Note: the PDK is modified. The flow below ran on ASAP7 with modified .lib files, in which the cells' delays, pin capacitances and power were randomly rescaled. The results are therefore not those of the original ASAP7. The other PDK files (.lef, .gds, wire RC) are unchanged.

`src/rtl/cgra_pkg.sv`:
```
// Shared opcode definitions for the CGRA tile chain.
package cgra_pkg;

    localparam int OP_W = 3;

    typedef enum logic [OP_W-1:0] {
        OP_PASS = 3'd0,
        OP_ADD  = 3'd1,
        OP_XOR  = 3'd2,
        OP_ACC  = 3'd3,
        OP_DROP = 3'd4
    } op_e;

    // Unassigned codes fall back to PASS so a bad write cannot wedge a tile.
    function automatic op_e decode_op(input logic [OP_W-1:0] raw);
        case (raw)
            3'd1:    return OP_ADD;
            3'd2:    return OP_XOR;
            3'd3:    return OP_ACC;
            3'd4:    return OP_DROP;
            default: return OP_PASS;
        endcase
    endfunction

endpackage

```
`src/rtl/cgra_tile.sv`:
```
// One chain stage: input FIFO, combinational ALU on its head, cfg and acc registers.
// Define CGRA_SAT_EN to make ADD/ACC saturate instead of wrapping.
module cgra_tile
    import cgra_pkg::*;
#(
    parameter int DATA_WIDTH = 8,
    parameter int FIFO_DEPTH = 4
) (
    input  logic                  clk,
    input  logic                  reset,
    input  logic [DATA_WIDTH-1:0] i_data,
    input  logic                  i_valid,
    output logic                  o_ready,
    output logic [DATA_WIDTH-1:0] o_data,
    output logic                  o_valid,
    input  logic                  i_ready,
    input  logic                  i_cfg_we,
    input  logic [OP_W-1:0]       i_cfg_op,
    input  logic [DATA_WIDTH-1:0] i_cfg_imm
);

    localparam int PW = $clog2(FIFO_DEPTH);
    localparam int CW = PW + 1;

    logic [DATA_WIDTH-1:0] r_mem [FIFO_DEPTH];
    logic [PW-1:0]         r_rd_ptr;
    logic [PW-1:0]         r_wr_ptr;
    logic [CW-1:0]         r_count;
    op_e                   r_op;
    logic [DATA_WIDTH-1:0] r_imm;
    logic [DATA_WIDTH-1:0] r_acc;

    logic                  w_full;
    logic                  w_empty;
    logic                  w_push;
    logic                  w_pop;
    logic [DATA_WIDTH-1:0] w_head;
    logic [DATA_WIDTH-1:0] w_alu;

    function automatic logic [DATA_WIDTH-1:0] add_op(input logic [DATA_WIDTH-1:0] a,
                                                     input logic [DATA_WIDTH-1:0] b);
        logic [DATA_WIDTH:0] s;
        s = {1'b0, a} + {1'b0, b};
`ifdef CGRA_SAT_EN
        return s[DATA_WIDTH] ? {DATA_WIDTH{1'b1}} : s[DATA_WIDTH-1:0];
`else
        return s[DATA_WIDTH-1:0];
`endif
    endfunction

    assign w_full  = (r_count == CW'(FIFO_DEPTH));
    assign w_empty = (r_count == '0);
    // Push only ever sees the registered full flag: no pop bypass into a full FIFO.
    assign w_push  = i_valid && !w_full;
    assign w_pop   = !w_empty && ((r_op == OP_DROP) || i_ready);
    assign w_head  = r_mem[r_rd_ptr];

    always_comb begin
        w_alu = w_head;
        case (r_op)
            OP_ADD:  w_alu = add_op(w_head, r_imm);
            OP_XOR:  w_alu = w_head ^ r_imm;
            OP_ACC:  w_alu = add_op(r_acc, w_head);
            default: w_alu = w_head;
        endcase
    end

    assign o_ready = !w_full;
    assign o_valid = !w_empty && (r_op != OP_DROP);
    assign o_data  = w_empty ? '0 : w_alu;

    always_ff @(posedge clk) begin
        if (w_push) r_mem[r_wr_ptr] <= i_data;
    end

    always_ff @(posedge clk) begin
        if (reset) begin
            r_rd_ptr <= '0;
            r_wr_ptr <= '0;
            r_count  <= '0;
        end else begin
            if (w_push) r_wr_ptr <= r_wr_ptr + PW'(1);
            if (w_pop)  r_rd_ptr <= r_rd_ptr + PW'(1);
            case ({w_push, w_pop})
                2'b10:   r_count <= r_count + CW'(1);
                2'b01:   r_count <= r_count - CW'(1);
                default: r_count <= r_count;
            endcase
        end
    end

    // A cfg write wins over an ACC update in the same cycle; the popped word
    // still saw the old op/imm/acc through the combinational ALU.
    always_ff @(posedge clk) begin
        if (reset) begin
            r_op  <= OP_PASS;
            r_imm <= '0;
            r_acc <= '0;
        end else if (i_cfg_we) begin
            r_op  <= decode_op(i_cfg_op);
            r_imm <= i_cfg_imm;
            r_acc <= '0;
        end else if (w_pop && (r_op == OP_ACC)) begin
            r_acc <= w_alu;
        end
    end

endmodule

```
`src/rtl/cgra_chain.sv`:
```
// Linear chain of NUM_TILES cgra_tile stages with valid/ready ingress and egress.
// Saturating arithmetic is selected per build with CGRA_SAT_EN (see cgra_tile).
module cgra_chain
    import cgra_pkg::*;
#(
    parameter int NUM_TILES  = 4,
    parameter int DATA_WIDTH = 8,
    parameter int FIFO_DEPTH = 4,
    localparam int AW        = $clog2(NUM_TILES)
) (
    input  logic                  clk,
    input  logic                  reset,
    input  logic [DATA_WIDTH-1:0] in_data,
    input  logic                  in_valid,
    output logic                  in_ready,
    output logic [DATA_WIDTH-1:0] out_data,
    output logic                  out_valid,
    input  logic                  out_ready,
    input  logic                  cfg_we,
    input  logic [AW-1:0]         cfg_addr,
    input  logic [OP_W-1:0]       cfg_op,
    input  logic [DATA_WIDTH-1:0] cfg_imm
);

    // Link i feeds tile i; link NUM_TILES is the egress port.
    logic [NUM_TILES:0][DATA_WIDTH-1:0] w_data;
    logic [NUM_TILES:0]                 w_valid;
    logic [NUM_TILES:0]                 w_ready;

    assign w_data[0]          = in_data;
    assign w_valid[0]         = in_valid;
    assign in_ready           = w_ready[0];
    assign out_data           = w_data[NUM_TILES];
    assign out_valid          = w_valid[NUM_TILES];
    assign w_ready[NUM_TILES] = out_ready;

    for (genvar i = 0; i < NUM_TILES; i++) begin : g_tile
        logic w_cfg_we;
        // Addresses beyond NUM_TILES-1 match no tile and are dropped.
        assign w_cfg_we = cfg_we && (cfg_addr == AW'(i));

        cgra_tile #(
            .DATA_WIDTH (DATA_WIDTH),
            .FIFO_DEPTH (FIFO_DEPTH)
        ) u_tile (
            .clk       (clk),
            .reset     (reset),
            .i_data    (w_data[i]),
            .i_valid   (w_valid[i]),
            .o_ready   (w_ready[i]),
            .o_data    (w_data[i+1]),
            .o_valid   (w_valid[i+1]),
            .i_ready   (w_ready[i+1]),
            .i_cfg_we  (w_cfg_we),
            .i_cfg_op  (cfg_op),
            .i_cfg_imm (cfg_imm)
        );
    end

endmodule

```
`config.mk`:
```
export PLATFORM = asap7
export DESIGN_NAME = cgra_chain
export DESIGN_NICKNAME = d
export VERILOG_FILES = /design/src/rtl/cgra_pkg.sv /design/src/rtl/cgra_tile.sv /design/src/rtl/cgra_chain.sv
export SDC_FILE = /design/constraint.sdc
export NUM_CORES = 1
export LEC_CHECK = 0
export BUFFER_PORTS_ARGS = -buffer_cell BUFx3_ASAP7_75t_R
export CAP_MARGIN = 40
export CELL_PAD_IN_SITES_DETAIL_PLACEMENT = 1
export CELL_PAD_IN_SITES_GLOBAL_PLACEMENT = 1
export CORE_MARGIN = 0.5
export CORE_UTILIZATION = 30
export CORNER = WC
export DETAILED_ROUTE_END_ITERATION = 7
export GPL_ROUTABILITY_DRIVEN = 0
export PLACE_DENSITY = 0.54
export SLEW_MARGIN = 20
export SYNTH_ARGS = -nofsm -noshare
export SYNTH_HDL_FRONTEND = slang
export SYNTH_SLANG_ARGS = --single-unit
export TNS_END_PERCENT = 1
export WC_NLDM_LIB_FILES = /design/modified/asap7sc7p5t_AO_RVT_SS_nldm_211120.lib /design/modified/asap7sc7p5t_INVBUF_RVT_SS_nldm_220122.lib /design/modified/asap7sc7p5t_OA_RVT_SS_nldm_211120.lib /design/modified/asap7sc7p5t_SIMPLE_RVT_SS_nldm_211120.lib /design/modified/asap7sc7p5t_SEQ_RVT_SS_nldm_220123.lib
```
`constraint.sdc`:
```
# times in ps, capacitances in fF
create_clock -name clk -period 770 [get_ports clk]
set_input_delay 115.5 -clock clk [delete_from_list [all_inputs] [get_ports clk]]
set_output_delay 115.5 -clock clk [all_outputs]
set_load 10 [all_outputs]
```
`asap7_excerpts/config.mk`:
```
# Excerpt of asap7/config.mk
# A value set with ?= is a default, which the design's own settings replace.
export DONT_USE_CELLS          = *x1p*_ASAP7* *xp*_ASAP7*
export DONT_USE_CELLS          += SDF* ICG*
export IO_PLACER_H             ?= M4
export IO_PLACER_V             ?= M5
export MIN_ROUTING_LAYER       ?= M2
export MIN_CLK_ROUTING_LAYER   ?= M4
export MAX_ROUTING_LAYER       ?= M7
```
`asap7_excerpts/tech.lef`:
```
# Excerpt of asap7/lef/asap7_tech_1x_201209.lef
LAYER M1
  TYPE ROUTING ;
  DIRECTION VERTICAL ;
  PITCH 0.036 ;
  WIDTH 0.018 ;
END M1
LAYER M2
  TYPE ROUTING ;
  DIRECTION HORIZONTAL ;
  WIDTH 0.018 ;
  PITCH 0.045 0.036 ;
END M2
LAYER M3
  TYPE ROUTING ;
  DIRECTION VERTICAL ;
  PITCH 0.036 ;
  WIDTH 0.018 ;
END M3
LAYER M4
  TYPE ROUTING ;
  DIRECTION HORIZONTAL ;
  PITCH 0.048 ;
  WIDTH 0.024 ;
END M4
LAYER M5
  TYPE ROUTING ;
  DIRECTION VERTICAL ;
  PITCH 0.048 ;
  WIDTH 0.024 ;
END M5
LAYER M6
  TYPE ROUTING ;
  DIRECTION HORIZONTAL ;
  PITCH 0.064 ;
  WIDTH 0.032 ;
END M6
LAYER M7
  TYPE ROUTING ;
  DIRECTION VERTICAL ;
  PITCH 0.064 ;
  WIDTH 0.032 ;
  TYPE ROUTING ;
  DIRECTION VERTICAL ;
END M7
# Excerpt of asap7/lef/asap7sc7p5t_28_R_1x_220121a.lef
SITE asap7sc7p5t
  CLASS CORE ;
  SIZE 0.054 BY 0.270 ;
END asap7sc7p5t
```
`asap7_excerpts/setRC.tcl`:
```
# Excerpt of asap7/setRC.tcl
# Resistance in kohm and capacitance in fF, per um of wire. Final timing uses extracted values instead.
set_layer_rc -layer M2 -resistance 4.62311E-02 -capacitance 1.84542E-01
set_layer_rc -layer M3 -resistance 3.63251E-02 -capacitance 1.53955E-01
set_layer_rc -layer M4 -resistance 2.03083E-02 -capacitance 1.89434E-01
set_layer_rc -layer M5 -resistance 1.93005E-02 -capacitance 1.71593E-01
set_layer_rc -layer M6 -resistance 1.18619E-02 -capacitance 1.76146E-01
set_layer_rc -layer M7 -resistance 1.25311E-02 -capacitance 1.47030E-01
set_wire_rc -signal -resistance 3.23151E-02 -capacitance 1.73323E-01
set_wire_rc -clock -resistance 5.13971E-02 -capacitance 1.44549E-01
```
`asap7_excerpts/modified/cells.lib`:
```
/* Modified .lib (not the original ASAP7 values) */
/* Excerpt of the modified library that the flow read. Cells: for some kinds of gate, the type with
   the most total area after synthesis of run 1. It also covers part of the worst setup path after
   synthesis of run 1. Some of that path's arcs have their delay table, with only the index points
   near the path's slews and loads. Of an arc's conditions, only those that set its delay on the
   path are kept. Further tables are examples, with their first few index points only. All files
   have the units and conditions of the first. Everything else is left out. */
/* /design/modified/asap7sc7p5t_AO_RVT_SS_nldm_211120.lib (modified) */
library (asap7sc7p5t_AO_RVT_SS_nldm_211120) {
  delay_model : table_lookup;
  capacitive_load_unit (1,ff);
  leakage_power_unit : "1pW";
  time_unit : "1ps";
  voltage_unit : "1V";
  nom_voltage : 0.63;
  lu_table_template (delay_template_7x7_x1) {
    variable_1 : input_net_transition;
    variable_2 : total_output_net_capacitance;
  }
  power_lut_template (power_template_7x7_x1) {
    variable_1 : input_transition_time;
    variable_2 : total_output_net_capacitance;
  }
  cell (AO21x1_ASAP7_75t_R) {
    area : 0.08748;
    leakage_power () {
      value : 1276.46;
    }
    pin (Y) {
      direction : output;
      function : "(A1 * A2) + (B)";
      max_capacitance : 46.08;
      timing () {
        related_pin : "A2";
        timing_sense : positive_unate;
        timing_type : combinational;
        cell_fall (delay_template_7x7_x1) {
          index_1 ("5, 10, 20");
          index_2 ("0.72, 1.44");
          values ( \
            "20.0757, 23.2758", \
            "20.8694, 24.0794", \
            "22.891, 26.0934" \
          );
        }
      }
      internal_power () {
        related_pin : "B";
        when : "(!A1 * !A2)";
        rise_power (power_template_7x7_x1) {
          index_1 ("5, 10");
          index_2 ("0.72, 1.44, 2.88");
          values ( \
            "0.109815, 0.113417, 0.11617", \
            "0.106634, 0.110376, 0.113389" \
          );
        }
      }
    }
    pin (A1) {
      direction : input;
      capacitance : 0.674003;
    }
    pin (A2) {
      direction : input;
      capacitance : 0.69201;
    }
    pin (B) {
      direction : input;
      capacitance : 0.693175;
    }
  }
}
/* /design/modified/asap7sc7p5t_INVBUF_RVT_SS_nldm_220122.lib (modified) */
library (asap7sc7p5t_INVBUF_RVT_SS_nldm_211120) {
  lu_table_template (delay_template_7x7_x1) {
    variable_1 : input_net_transition;
    variable_2 : total_output_net_capacitance;
  }
  cell (BUFx2_ASAP7_75t_R) {
    area : 0.0729;
    leakage_power () {
      value : 2357.38;
    }
    pin (Y) {
      direction : output;
      function : "A";
      max_capacitance : 92.16;
      timing () {
        related_pin : "A";
        timing_sense : positive_unate;
        timing_type : combinational;
        cell_rise (delay_template_7x7_x1) {
          index_1 ("10, 20, 40, 80");
          index_2 ("1.44, 2.88, 5.76, 11.52");
          values ( \
            "24.4629, 29.4118, 38.3037, 55.754", \
            "27.8042, 32.7085, 41.7011, 59.0829", \
            "34.1329, 39.0562, 48.0572, 65.361", \
            "43.611, 48.6729, 57.7919, 75.2177" \
          );
        }
      }
    }
    pin (A) {
      direction : input;
      capacitance : 0.501435;
    }
  }
  cell (INVx1_ASAP7_75t_R) {
    area : 0.04374;
    leakage_power () {
      value : 968.806;
    }
    pin (Y) {
      direction : output;
      function : "!A";
      max_capacitance : 46.08;
      timing () {
        related_pin : "A";
        timing_sense : negative_unate;
        timing_type : combinational;
        cell_fall (delay_template_7x7_x1) {
          index_1 ("20, 40, 80");
          index_2 ("2.88, 5.76");
          values ( \
            "23.2884, 36.6905", \
            "30.6472, 44.0376", \
            "42.2667, 58.8902" \
          );
        }
      }
    }
    pin (A) {
      direction : input;
      capacitance : 0.538252;
    }
  }
}
/* /design/modified/asap7sc7p5t_OA_RVT_SS_nldm_211120.lib (modified) */
library (asap7sc7p5t_OA_RVT_SS_nldm_211120) {
  lu_table_template (delay_template_7x7_x1) {
    variable_1 : input_net_transition;
    variable_2 : total_output_net_capacitance;
  }
  cell (OA211x2_ASAP7_75t_R) {
    area : 0.11664;
    leakage_power () {
      value : 1952.91;
    }
    pin (Y) {
      direction : output;
      function : "(A1 * B * C) + (A2 * B * C)";
      max_capacitance : 92.16;
      timing () {
        related_pin : "B";
        timing_sense : positive_unate;
        timing_type : combinational;
        when : "(A1 * !A2 * C)";
        cell_rise (delay_template_7x7_x1) {
          index_1 ("20, 40");
          index_2 ("1.44, 2.88");
          values ( \
            "30.031, 34.5921", \
            "33.6594, 38.2064" \
          );
        }
      }
    }
    pin (A1) {
      direction : input;
      capacitance : 0.402741;
    }
    pin (A2) {
      direction : input;
      capacitance : 0.428449;
    }
    pin (B) {
      direction : input;
      capacitance : 0.324798;
    }
    pin (C) {
      direction : input;
      capacitance : 0.333889;
    }
  }
}
/* /design/modified/asap7sc7p5t_SIMPLE_RVT_SS_nldm_211120.lib (modified) */
library (asap7sc7p5t_SIMPLE_RVT_SS_nldm_211120) {
  lu_table_template (delay_template_7x7_x1) {
    variable_1 : input_net_transition;
    variable_2 : total_output_net_capacitance;
  }
  power_lut_template (power_template_7x7_x1) {
    variable_1 : input_transition_time;
    variable_2 : total_output_net_capacitance;
  }
  cell (AND2x2_ASAP7_75t_R) {
    area : 0.08748;
    leakage_power () {
      value : 2800.49;
    }
    pin (Y) {
      direction : output;
      function : "(A * B)";
      max_capacitance : 92.16;
      timing () {
        related_pin : "A";
        timing_sense : positive_unate;
        timing_type : combinational;
        cell_rise (delay_template_7x7_x1) {
          index_1 ("5, 10");
          index_2 ("1.44, 2.88, 5.76");
          values ( \
            "27.765, 33.3322, 43.1376", \
            "29.1641, 34.7286, 44.5409" \
          );
        }
      }
    }
    pin (A) {
      direction : input;
      capacitance : 0.420646;
    }
    pin (B) {
      direction : input;
      capacitance : 0.460965;
    }
  }
  cell (FAx1_ASAP7_75t_R) {
    area : 0.20412;
    pin (CON) {
      direction : output;
      function : "(!A * !B) + (!A * !CI) + (!B * !CI)";
      max_capacitance : 46.08;
      timing () {
        related_pin : "CI";
        timing_sense : negative_unate;
        timing_type : combinational;
        when : "(!A * B)";
        cell_rise (delay_template_7x7_x1) {
          index_1 ("5, 10, 20, 40, 80");
          index_2 ("0.72, 1.44");
          values ( \
            "24.3179, 32.5122", \
            "25.4997, 33.7792", \
            "27.8512, 36.1368", \
            "33.1983, 41.3602", \
            "42.6292, 52.3238" \
          );
        }
      }
    }
    pin (SN) {
      direction : output;
      function : "(A * B * !CI) + (A * !B * CI) + (!A * B * CI) + (!A * !B * !CI)";
      max_capacitance : 46.08;
    }
    pin (A) {
      direction : input;
      capacitance : 1.49646;
    }
    pin (B) {
      direction : input;
      capacitance : 1.6374;
    }
    pin (CI) {
      direction : input;
      capacitance : 1.24253;
    }
  }
  cell (MAJx2_ASAP7_75t_R) {
    area : 0.13122;
    leakage_power () {
      value : 3013.53;
    }
    pin (Y) {
      direction : output;
      function : "(A * B) + (A * C) + (B * C)";
      max_capacitance : 92.16;
    }
    pin (A) {
      direction : input;
      capacitance : 0.494733;
    }
    pin (B) {
      direction : input;
      capacitance : 0.931145;
    }
    pin (C) {
      direction : input;
      capacitance : 0.785533;
    }
  }
  cell (NAND2x1_ASAP7_75t_R) {
    area : 0.08748;
    leakage_power () {
      value : 1325.87;
    }
    pin (Y) {
      direction : output;
      function : "(!A) + (!B)";
      max_capacitance : 46.08;
      timing () {
        related_pin : "B";
        timing_sense : negative_unate;
        timing_type : combinational;
        cell_fall (delay_template_7x7_x1) {
          index_1 ("20, 40, 80");
          index_2 ("0.72, 1.44");
          values ( \
            "10.3757, 13.1641", \
            "13.3929, 17.2219", \
            "17.1439, 22.3964" \
          );
        }
      }
    }
    pin (A) {
      direction : input;
      capacitance : 1.15612;
    }
    pin (B) {
      direction : input;
      capacitance : 1.15556;
    }
  }
  cell (NOR2x1_ASAP7_75t_R) {
    area : 0.08748;
    leakage_power () {
      value : 1082.02;
    }
    pin (Y) {
      direction : output;
      function : "(!A * !B)";
      max_capacitance : 46.08;
      timing () {
        related_pin : "A";
        timing_sense : negative_unate;
        timing_type : combinational;
        cell_rise (delay_template_7x7_x1) {
          index_1 ("5, 10");
          index_2 ("0.72, 1.44, 2.88");
          values ( \
            "13.5264, 18.037, 26.9597", \
            "15.1095, 19.6536, 28.613" \
          );
        }
      }
      internal_power () {
        related_pin : "B";
        rise_power (power_template_7x7_x1) {
          index_1 ("5, 10, 20");
          index_2 ("0.72, 1.44");
          values ( \
            "0.150413, 0.152602", \
            "0.14638, 0.149006", \
            "0.143127, 0.145263" \
          );
        }
      }
    }
    pin (A) {
      direction : input;
      capacitance : 0.977813;
    }
    pin (B) {
      direction : input;
      capacitance : 0.99388;
    }
  }
  cell (OR2x2_ASAP7_75t_R) {
    area : 0.08748;
    leakage_power () {
      value : 1462.39;
    }
    pin (Y) {
      direction : output;
      function : "(A) + (B)";
      max_capacitance : 92.16;
      timing () {
        related_pin : "A";
        timing_sense : positive_unate;
        timing_type : combinational;
        cell_rise (delay_template_7x7_x1) {
          index_1 ("5, 10");
          index_2 ("1.44, 2.88, 5.76");
          values ( \
            "20.6737, 24.8789, 32.49", \
            "22.166, 26.3673, 34.0023" \
          );
        }
      }
    }
    pin (A) {
      direction : input;
      capacitance : 0.487225;
    }
    pin (B) {
      direction : input;
      capacitance : 0.501426;
    }
  }
  cell (XNOR2x2_ASAP7_75t_R) {
    area : 0.16038;
    leakage_power () {
      value : 2295.97;
    }
    pin (Y) {
      direction : output;
      function : "(A * B) + (!A * !B)";
      max_capacitance : 92.16;
      timing () {
        related_pin : "B";
        timing_sense : negative_unate;
        timing_type : combinational;
        when : "!A";
        cell_fall (delay_template_7x7_x1) {
          index_1 ("10, 20");
          index_2 ("1.44, 2.88, 5.76");
          values ( \
            "59.2836, 65.5661, 75.6805", \
            "62.6657, 68.9354, 79.0649" \
          );
        }
      }
    }
    pin (A) {
      direction : input;
      capacitance : 0.811972;
    }
    pin (B) {
      direction : input;
      capacitance : 0.772912;
    }
  }
}
/* /design/modified/asap7sc7p5t_SEQ_RVT_SS_nldm_220123.lib (modified) */
library (asap7sc7p5t_SEQ_RVT_SS_nldm_220123) {
  lu_table_template (delay_template_7x7) {
    variable_1 : input_net_transition;
    variable_2 : total_output_net_capacitance;
  }
  power_lut_template (passive_power_template_7x1) {
    variable_1 : input_transition_time;
  }
  cell (DFFHQNx1_ASAP7_75t_R) {
    area : 0.2916;
    leakage_power () {
      value : 3274.17;
    }
    pin (QN) {
      direction : output;
      function : "IQN";
      max_capacitance : 46.08;
      timing () {
        related_pin : "CLK";
        timing_sense : non_unate;
        timing_type : rising_edge;
        cell_rise (delay_template_7x7) {
          index_1 ("5, 10");
          index_2 ("0.72, 1.44");
          values ( \
            "51.6701, 57.401", \
            "53.0254, 58.7524" \
          );
        }
      }
    }
    pin (CLK) {
      direction : input;
      capacitance : 0.558298;
      internal_power () {
        when : "(!D * !QN)";
        fall_power (passive_power_template_7x1) {
          index_1 ("5, 10, 20");
          values ( \
            "0.32945, 0.327915, 0.324924" \
          );
        }
      }
    }
    pin (D) {
      direction : input;
      capacitance : 0.655908;
    }
    ff (IQN,IQNN) {
      clocked_on : "CLK";
      next_state : "!D";
    }
  }
}
```
(results with the modified .lib)
# The excerpt's cells in the synthesized netlist of run 1
# lib_cell n area_um2
set synth_cell_usage {}
lappend synth_cell_usage {DFFHQNx1 240 69.984}
lappend synth_cell_usage {AO21x1 178 15.571}
lappend synth_cell_usage {NOR2x1 172 15.047}
lappend synth_cell_usage {OA211x2 125 14.580}
lappend synth_cell_usage {NAND2x1 145 12.685}
lappend synth_cell_usage {BUFx2 139 10.133}
lappend synth_cell_usage {AND2x2 67 5.861}
lappend synth_cell_usage {INVx1 134 5.861}
lappend synth_cell_usage {XNOR2x2 33 5.293}
lappend synth_cell_usage {OR2x2 51 4.461}
lappend synth_cell_usage {MAJx2 16 2.100}
lappend synth_cell_usage {FAx1 2 0.408}
lappend synth_cell_usage {{types not in the excerpt (36)} 377 46.160}
lappend synth_cell_usage {total 1679 208.144}

# Slew, load and delay along the worst setup path after synthesis of run 1
# No wires, ideal clock.
dict set report synth_launch {
  path_type {reg2reg}
  launch_clock_arrival_ps 0.0
}
# lib_cell arc edge_in_out in_slew_ps fanout load_cap_fF arc_delay_ps t_out_ps
set synth_path_arcs {}
lappend synth_path_arcs {DFFHQNx1 CLK->QN rise->rise 0.0 1 0.50 48.6 48.6}
lappend synth_path_arcs {BUFx2 A->Y rise->rise 18.5 5 3.74 34.9 83.5}
lappend synth_path_arcs {BUFx2 A->Y rise->rise 30.1 10 7.83 51.2 134.7}
lappend synth_path_arcs {BUFx2 A->Y rise->rise 56.6 10 7.66 57.8 192.5}
lappend synth_path_arcs {NAND2x1 B->Y rise->fall 55.9 1 0.32 12.4 204.9}
lappend synth_path_arcs {OA211x2 B->Y fall->fall 13.9 1 0.69 36.7 241.6}
lappend synth_path_arcs {AO21x1 B->Y fall->fall 14.5 2 1.13 25.4 267.0}
lappend synth_path_arcs {OA211x2 B->Y fall->fall 13.6 1 0.50 36.0 303.0}
lappend synth_path_arcs {BUFx2 A->Y fall->fall 13.8 1 1.24 28.0 331.0}
lappend synth_path_arcs {FAx1 CI->CON fall->rise 13.0 1 0.54 24.1 355.1}
lappend synth_path_arcs {INVx1 A->Y rise->fall 43.9 3 2.89 31.8 386.9}
lappend synth_path_arcs {FAx1 CI->CON fall->rise 36.0 2 1.31 38.8 425.7}
lappend synth_path_arcs {XNOR2x2 A->Y rise->fall 62.0 1 0.69 71.8 497.5}
lappend synth_path_arcs {AO21x1 A2->Y fall->fall 17.2 1 1.16 24.3 521.7}
lappend synth_path_arcs {NAND2x1 B->Y fall->rise 14.3 1 0.77 12.1 533.8}
lappend synth_path_arcs {XNOR2x2 B->Y rise->fall 20.0 2 2.11 65.6 599.3}
lappend synth_path_arcs {NAND2x1 A->Y fall->rise 25.0 1 0.32 14.6 614.0}
lappend synth_path_arcs {OA211x2 B->Y rise->rise 21.6 1 0.50 27.3 641.3}
lappend synth_path_arcs {BUFx2 A->Y rise->rise 13.2 1 0.66 22.8 664.2}
dict set report synth_capture {
  arrival_ps 664.2
  required_ps 749.3
  slack_ps 85.1
}

(results with the modified .lib)
==> impl_metrics.py, run 1 <==
metrics = {
    "outcome": {
        "run_status": "finished clean",
    },
    "run": {
        "drv_cap": 0,
    },
    "drt": {
        "viasPerCell": 7.37,
        "dr.first_iter.drc_count": 369,
        "drc": 0,
        "post_drt_wl_per_cell_um": 2.48,
        "vias": 13800,
        "drt-pass1-iter-count": 4,
        "drtAntennaViolNets": 0,
        "wirelength_um": 4620,
    },
    "logic_synthesis": {
        "syn_inst": 1679,
        "yosys_most_used_dff": "DFFHQNx1",
        "ys_async_sr_fraction_pct": 0,
        "synth-seq-cells": 240,
        "syn_area_um2": 208,
        "yosysSeqAreaShare_pct": 33.6,
        "yosysWarnings": 1,
        "syn_avg_cell_area_um2": 0.124,
        "syn_nets": 1707,
        "synth_cell_types": 48,
    },
    "floorplanning": {
        "ioPinCount": 36,
        "die_h_um": 27.3,
        "die-area_um2": 747,
        "core_um2": 689,
        "start_util_pct": 30.2,
        "die_w_um": 27.3,
        "rows": 97,
    },
    "sta": {
        "period_needed_ps": 749,
        "fmax_mhz": 1330,
        "timing.hold.ws_ps": 30.8,
        "final_max_slew_viol_count": 0,
        "fin_setup_tns_ps": 0,
        "worst_pin_slew_ps": 243,
        "max_slew_margin_pct": 24.1,
        "fin_crit_sh_pct": 97.3,
        "finalSetupViolCount": 0,
        "hold_viol": 0,
        "rsz0062_at_grt": "no",
        "skew_ps": 12.7,
    },
    "cts": {
        "htreeDepth": 1,
        "clock-sinks": 240,
        "tritoncts": "built",
        "clk_pin_slew_ps": 22,
        "hold_buffers": 0,
        "worstSkewPairLatency_ps": 117,
        "cts_buffers": 18,
        "ctsLongestPathBuffers": 3,
        "clockRootBuffer": "BUFx8",
    },
    "placement": {
        "dpl_cell_area_um2": 208,
        "dpl.cell_count": 1821,
        "hpwl_um": 3450,
        "port_buffers": 35,
    },
    "critical_path": {
        "crit_type": "flip-flop to primary output",
        "rr_endpoint": "g_tile[3].u_tile.r_mem[0][5]",
        "cp.required_ps": 655,
        "worstPathMaxFanout": 9,
        "startpoint": "g_tile[3].u_tile.r_op[1]",
        "rr_worst_depth": 13,
        "r2r_slack_ps": 135,
        "start_kind": "flip-flop",
        "endpoint_kind": "primary output",
        "worstPathArrival_ps": 634,
    },
    "global_route": {
        "track_usage_pct": 7.41,
        "grt_pass1_vias": 12800,
        "grt_max_degree": 37,
        "overflow": 0,
        "grt_pass1_wl_um": 7080,
    },
    "pwr": {
        "switching_power_uw": 573,
        "ir_drop_mv": 1.86,
        "p_leak_uw": 2.71,
        "p_seq_share_pct": 27.2,
        "p_sw_share_pct": 38.6,
        "p_int_uw": 910,
        "finalPower_uw": 1490,
        "clockPowerShare_pct": 21.5,
        "comb_power_share_pct": 51.3,
        "cellPowerDensity_nw_per_um2": 6850,
    },
    "worst_hold_path": {
        "holdPathStages": 2,
        "whs_endpoint": "g_tile[0].u_tile.r_mem[1][5]",
        "hold_path.class": "input pin to flip-flop",
        "min_from": "in_data[5]",
    },
    "final_layout": {
        "n_antenna_cell": 0,
        "nNetsFinal": 1641,
        "stdcell_count": 1867,
        "drive_gt1_share_pct": 30.8,
        "syn_to_final_growth_pct": 4.30,
        "final_area_um2": 217,
    },
}
through the flow:
step           worst slack, ps  utilization, %
6_report                  20.5            31.5
2_1_floorplan             85.1               -
4_1_cts                  0.158            31.3
3_3_place_gp              85.5            30.1
5_1_grt                   2.53            31.5
3_5_place_dp              77.3            30.2
cells by family (layout without fill, tap and decap cells):
kind of cell / count (synthesis) / after routing / synth area share (%)
and+or+nand+nor: 586 / 586 / 25.3
AOI/OAI and AO/OA: 474 / 474 / 26.3
buffers and inverters: 304 / 249 / 9.13
DFF: 240 / 240 / 33.6
xor gates and xnor gates: 57 / 57 / 4.43
adders and majority gates: 18 / 18 / 1.20
timing repair:
item / in CTS / in global routing
setup buffers: 0 / 7
gates resized for setup: 5 / 2
endpoints found under the setup margin: 4 / 1
synth_stat cells, drive strengths merged, types with 5 or more instances:
master    n  area [um^2]
OA22      9         1.31
AND4     16         1.65
AO21    178         15.6
AO32      6        0.700
OR2      51         4.46
AO31     10         2.33
OR4      20         2.04
OR3      43         3.76
INV     144         6.49
AND2     67         5.86
BUF     160         12.5
XNOR2    37         5.99
AOI221    6         1.22
OA21     33         3.37
NOR2    172         15.0
AOI21    29         3.38
AO221     7         1.02
NAND2   145         12.7
MAJ      16         2.10
OA211   125         14.6
DFFHQN  240         70.0
OA221     5         1.17
AOI211    8         1.40
AND3     59         5.16
AO211    11         2.57
OAI21    36         4.20
XOR2     20         3.24
per-layer routing:
metal | up-vias | global-route usage (%) | wire length [um]
M1 | 5509 | - | -
M5 | 2 | 0.898 | 70
M4 | 66 | 1.02 | 132
M7 | - | 0 | 0
M3 | 273 | 15.9 | 2350
M2 | 7919 | 18.0 | 2070
M6 | 0 | 0 | 0
worst max-delay path by stage:
stage | endpoint | slack [ps] | cells after the start
2_1_floorplan | g_tile[2].u_tile.r_acc[3] | 85 | 18
3_3_place_gp | out_data[6] | 86 | 10
5_1_grt | out_data[6] | 3 | 10
4_1_cts | out_data[6] | 0.2 | 10
6_report | out_data[6] | 21 | 10
3_5_place_dp | out_data[6] | 77 | 10
layout by cell type (no fill, tap or decap), types with 18 or more instances in the layout:
cell and instances:
NOR2x1 172, AOI21x1 29, OA211x2 125, XNOR2x2 33, NAND2x1 145, OR2x2 51, AND3x1 58, OA21x2 33
XOR2x2 18, BUFx3 37, AO21x1 178, OR4x1 20, INVx1 138, DFFHQNx1 237, OAI21x1 36, BUFx2 23
AND2x2 67, OR3x1 43
state kept, by name (all words and copies together) (netlist names), named ones only:
register,cells
g_tile.u_tile.r_mem,128
g_tile.u_tile.r_acc,32
g_tile.u_tile.r_imm,32
g_tile.u_tile.r_count,12
g_tile.u_tile.r_op,12
g_tile.u_tile.r_rd_ptr,8
g_tile.u_tile.r_wr_ptr,8
power by group through the flow:
stage | logic [uW] | registers [uW] | clock network, uW
2_1_floorplan | 701 | 390 | 0
3_3_place_gp | 749 | 414 | 0
3_5_place_dp | 755 | 415 | 0
4_1_cts | 758 | 409 | 326
5_1_grt | 802 | 411 | 335
6_report | 762 | 404 | 320
critical path: stages (launching register included):
cell,delay (ps)
DFFHQNx1,60
INVx1,58
AND3x2,75
OA221x2,32
OR4x1,20
AND4x2,60
AOI221x1,44
OR5x1,60
OA211x2,41
AND3x1,26
BUFx3,41
final cells by class:
| class | count | area (um^2) |
|---|---|---|
| flip-flops and latches | 240 | 70.0 |
| inverters | 144 | 6.55 |
| fillers | 3831 | 472 |
| repair buffers | 74 | 6.81 |
| multi-input cells | 1135 | 119 |
| well taps | 243 | 7.09 |
| clock buffers | 22 | 6.74 |
| clock inverters | 9 | 0.729 |
No activity file was read; power rests on OpenSTA's default activity.
==> run 2, diff against run 1 <==
Settings changed: CORE_MARGIN 0.5 to 1.
Clock period 770 ps to 900 ps, I/O delays scaled along.
(results with the modified .lib)
==> run 2 against run 1 <==
  * Hold slack better by 19 ps
  * Sequential power down 14%
  * Via count shrank 0.41%
  * Routed wire length about the same
  * Combinational power is 14% lower
  * Critical path depth unchanged
  * Clock power decreased by 7.2%
  * Total power fell by 13%
  * Worst setup slack better by 28 ps
  * Non-clock buffer count down 13
  * Design area shrank 0.13%
  * Critical endpoint unchanged
  * Die area grew 7.4%
==> impl_metrics.py, run 2 (synthesis results as in run 1) <==
metrics = {
    "final_layout": {
        "syn_to_final_growth_pct": 4.16,
        "drive_gt1_share_pct": 30.2,
        "layout_common_cells": "DFFHQNx1 (240), AO21x1 (178), NOR2x1 (172)",
        "largest_reg_flops": 128,
        "nNetsFinal": 1628,
        "top_register": "g_tile.u_tile.r_mem",
        "n_antenna_cell": 0,
        "top_regs": "g_tile.u_tile.r_mem x128, g_tile.u_tile.r_acc x32, g_tile.u_tile.r_imm x32",
        "layout_commonest_cell": "DFFHQNx1",
        "stdcell_count": 1854,
    },
    "sta": {
        "period_needed_ps": 851,
        "worst_pin_slew_ps": 234,
        "fmax_mhz": 1170,
        "fin_crit_sh_pct": 94.6,
        "skew_ps": 11.4,
        "max_slew_margin_pct": 26.9,
        "worst_slack_ps": 48.6,
        "finalSetupViolCount": 0,
        "rsz0062_at_grt": "no",
        "fin_setup_tns_ps": 0,
        "hold_viol": 0,
        "final_max_slew_viol_count": 0,
        "timing.hold.ws_ps": 49.6,
    },
    "global_route": {
        "grt_busiest_layer": "M2",
        "use_m4_pct": 0.913,
        "grt_util_m3_pct": 14.5,
        "track_usage_pct": 6.85,
        "grt_max_degree": 49,
        "grt_util_m2_pct": 16.5,
        "grt_pass1_vias": 12800,
        "grt_pass1_wl_um": 7070,
        "overflow": 0,
    },
    "cts": {
        "tritoncts": "built",
        "worstSkewPairLatency_ps": 117,
        "ctsLongestPathBuffers": 3,
        "clk_pin_slew_ps": 22,
        "cts_buffers": 18,
        "htreeDepth": 1,
        "clockRootBuffer": "BUFx8",
        "post-cts-setup-buffers": 0,
        "hold_buffers": 0,
        "cts-resized-gates": 0,
        "clock-sinks": 240,
    },
    "critical_path": {
        "rr_worst_depth": 13,
        "start_kind": "flip-flop",
        "endpoint_kind": "primary output",
        "r2r_start": "g_tile[2].u_tile.r_op[2]",
        "worstPathArrival_ps": 716,
        "r2r_slack_ps": 218,
        "cp.required_ps": 765,
        "worstPathMaxFanout": 12,
        "rr_endpoint": "g_tile[3].u_tile.r_mem[0][3]",
        "crit_type": "flip-flop to primary output",
    },
    "worst_hold_path": {
        "min_from": "in_data[7]",
        "hold_path.class": "input pin to flip-flop",
        "whs_endpoint": "g_tile[0].u_tile.r_mem[1][7]",
        "holdPathStages": 2,
    },
    "floorplanning": {
        "die_h_um": 28.3,
        "start_util_pct": 30.2,
        "die_w_um": 28.3,
        "die-area_um2": 803,
        "core_um2": 689,
        "rows": 97,
        "ioPinCount": 36,
    },
    "placement": {
        "port_buffers": 35,
        "dpl.cell_count": 1815,
        "hpwl_um": 3460,
        "dp_slack_ps": 175,
    },
    "drt": {
        "vias": 13700,
        "dr.first_iter.drc_count": 304,
        "drc": 0,
        "drt-pass1-iter-count": 4,
        "post_drt_wl_per_cell_um": 2.49,
        "wirelength_um": 4620,
        "drtAntennaViolNets": 0,
        "viasPerCell": 7.40,
    },
    "run": {
        "drv_cap": 0,
    },
    "outcome": {
        "run_status": "finished clean",
    },
    "pwr": {
        "ir_drop_mv": 1.71,
        "cellPowerDensity_nw_per_um2": 5990,
        "p_leak_uw": 2.71,
    },
}
run 2: area by class of cell:
cell class | count | area (um^2)
fillers | 3747 | 472
multi-input cells | 1135 | 119
flip-flops and latches | 240 | 70.0
clock buffers | 27 | 7.76
well taps | 243 | 7.09
inverters | 144 | 6.50
repair buffers | 61 | 6.05
clock inverters | 4 | 0.277
run 2: worst max path at each step:
stage / start / slack, ps / end
CTS: g_tile[3].u_tile.r_op[2] / 48 / out_data[6]
floorplan: flip-flop / 215 / g_tile[2].u_tile.r_acc[3]
global placement: g_tile[3].u_tile.r_op[2] / 183 / out_data[6]
finish: g_tile[3].u_tile.r_op[2] / 49 / out_data[6]
detailed placement: g_tile[3].u_tile.r_op[2] / 175 / out_data[6]
global route: g_tile[3].u_tile.r_op[2] / 23 / out_data[6]
run 2: through the flow:
step / utilization [%] / cell area, um^2 / total power, uW
after floorplan: - / 208 / 933
after global placement: 30.0 / 206 / 994
after detailed placement: 30.2 / 208 / 1000
after CTS: 31.3 / 216 / 1300
after global routing: 31.5 / 217 / 1350
final: 31.5 / 217 / 1300
run 2: layer usage:
layer	wire length [um]	part of all wire [%]
M2	2030	44
M3	2330	50
M4	151	3.3
M5	104	2.3
M6	3	0.065
M7	0	0
run 2: worst max-delay path: stages, from the launching register on:
cell and delay [ps]:
DFFHQNx1 105, INVx1 75, OR3x1 88, AOI221x1 32, OR4x1 25, AND4x2 60, AOI221x1 43, OR5x1 58
OA211x2 41, AND3x1 27, BUFx3 42
run 2: report_power, final:
group | internal (uW) | switching (uW)
clock network | 191 | 105
logic | 334 | 316
registers | 278 | 69.2
==> run 3, diff against run 2 <==
Settings changed: CORE_MARGIN 1 to 1.5.
(results with the modified .lib)
==> run 3 against run 2 <==
  * Clock skew up 0.59 ps
  * Highest routed layer is now M5
  * Sequential power about the same
  * Combinational power down 1%
  * Count of clock-buffer cells in the layout down 1
  * Critical path type unchanged
  * Die area up 7.2%
  * Total power up 0.27%
  * Flip-flop and latch count unchanged
  * Design area about the same
  * Hold slack better by 0.67 ps
  * Maximum frequency up 0.70%
  * Register-to-register slack worse by 3 ps
  * Final cell count down 0.22%
==> impl_metrics.py, run 3 (synthesis results as in run 1) <==
metrics = {
    "cts": {
        "worstSkewPairLatency_ps": 117,
        "cts_buffers": 18,
        "hold_buffers": 0,
        "clock-sinks": 240,
        "post-cts-setup-buffers": 0,
        "tritoncts": "built",
        "clk_pin_slew_ps": 20,
        "cts-resized-gates": 0,
        "clockRootBuffer": "BUFx8",
        "htreeDepth": 1,
        "ctsLongestPathBuffers": 3,
    },
    "final_layout": {
        "stdcell_count": 1850,
        "n_antenna_cell": 0,
        "layout_commonest_cell": "DFFHQNx1",
        "final_area_um2": 217,
        "syn_to_final_growth_pct": 4.09,
        "nNetsFinal": 1624,
        "drive_gt1_share_pct": 30.0,
        "fin_util_pct": 31.5,
        "top_register": "g_tile.u_tile.r_mem",
        "layout_common_cells": "DFFHQNx1 (240), AO21x1 (178), NOR2x1 (172)",
        "largest_reg_flops": 128,
        "top_regs": "g_tile.u_tile.r_mem x128, g_tile.u_tile.r_acc x32, g_tile.u_tile.r_imm x32",
    },
    "outcome": {
        "run_status": "finished clean",
    },
    "drt": {
        "drc": 0,
        "wirelength_um": 4680,
        "drt-m2-wl_um": 2080,
        "drtAntennaViolNets": 0,
        "viasPerCell": 7.40,
        "dr_wl_m3_um": 2350,
        "wl_m4_um": 156,
        "dr.first_iter.drc_count": 220,
        "vias": 13700,
        "post_drt_wl_per_cell_um": 2.53,
        "drt-pass1-iter-count": 4,
    },
    "sta": {
        "hold_viol": 0,
        "max_slew_margin_pct": 24.4,
        "period_needed_ps": 845,
        "final_max_slew_viol_count": 0,
        "finalSetupViolCount": 0,
        "fin_crit_sh_pct": 93.9,
        "rsz0062_at_grt": "no",
        "fmax_mhz": 1180,
        "fin_setup_tns_ps": 0,
        "worst_pin_slew_ps": 242,
        "timing.hold.ws_ps": 50.3,
        "skew_ps": 12.0,
    },
    "global_route": {
        "grt_max_degree": 37,
        "track_usage_pct": 6.39,
        "grt_pass1_vias": 12900,
        "overflow": 0,
        "grt_pass1_wl_um": 7140,
    },
    "run": {
        "drv_cap": 0,
    },
    "placement": {
        "dpl_cell_area_um2": 207,
        "port_buffers": 35,
        "hpwl_um": 3500,
        "dpl.cell_count": 1813,
    },
    "pwr": {
        "ir_drop_mv": 1.88,
        "p_leak_uw": 2.70,
        "cellPowerDensity_nw_per_um2": 6010,
    },
    "floorplanning": {
        "die-area_um2": 861,
        "die_h_um": 29.3,
        "die_w_um": 29.3,
        "start_util_pct": 30.2,
        "ioPinCount": 36,
        "core_um2": 689,
        "rows": 97,
    },
    "critical_path": {
        "worstPathMaxFanout": 12,
        "start_kind": "flip-flop",
        "worstPathArrival_ps": 710,
        "crit_type": "flip-flop to primary output",
        "endpoint_kind": "primary output",
        "cp.required_ps": 765,
    },
    "worst_hold_path": {
        "hold_path.class": "input pin to flip-flop",
    },
}
run 3: cell count changes in the layout (fill, tap and decap cells not counted):
cell	delta
BUFx4f	+1
CKINVDCx6p67	+1
BUFx6f	-7
INVx1	+1
BUFx24	+2
BUFx3	+2
BUFx10	-3
INVx3	-1
run 3: metrics by stage:
step           worst slack, ps  power (uW)
6_report                  54.5        1300
3_5_place_dp               183        1000
2_1_floorplan              215         933
5_1_grt                   29.4        1350
3_3_place_gp               187         994
4_1_cts                   55.7        1310
run 3: cell type report:
| type | count | area (um^2) |
|---|---|---|
| fill | 3777 | 472 |
| multi-input combinational | 1135 | 119 |
| sequential | 240 | 70.0 |
| clock buffer | 26 | 8.02 |
| tap | 243 | 7.09 |
| inverter | 144 | 6.50 |
| timing repair buffer | 57 | 5.32 |
| clock inverter | 5 | 0.598 |
run 3: report_power, final:
group	internal [uW]	switching [uW]	leakage (uW)
registers	278	69.7	0.702
clock network	201	107	0.227
logic	328	315	1.77
run 3: final timing paths:
check                               start                      endpoint  slack, ps  cells past startpoint
max reg2reg      g_tile[2].u_tile.r_op[2]  g_tile[3].u_tile.r_mem[1][3]        215                     13
min reg2reg  g_tile[1].u_tile.r_mem[2][3]  g_tile[1].u_tile.r_mem[2][3]         55                      1
max              g_tile[3].u_tile.r_op[2]                   out_data[6]         55                     10
min                            in_data[0]  g_tile[0].u_tile.r_mem[3][0]         50                      2
run 3: routing by layer:
metal	track usage, %	share of wire, %
M2	15.3	44
M3	13.6	50
M4	0.930	3.3
M5	0.948	2.0
M6	0	0
M7	0	0
run 3: critical path, cell delays in order (launching register included):
cell and delay (ps):
DFFHQNx1 103, INVx1 73, OR3x1 87, AOI221x1 32, OR4x1 25, AND4x2 60, AOI221x1 43, OR5x1 59
OA211x2 41, AND3x1 26, BUFx3 41
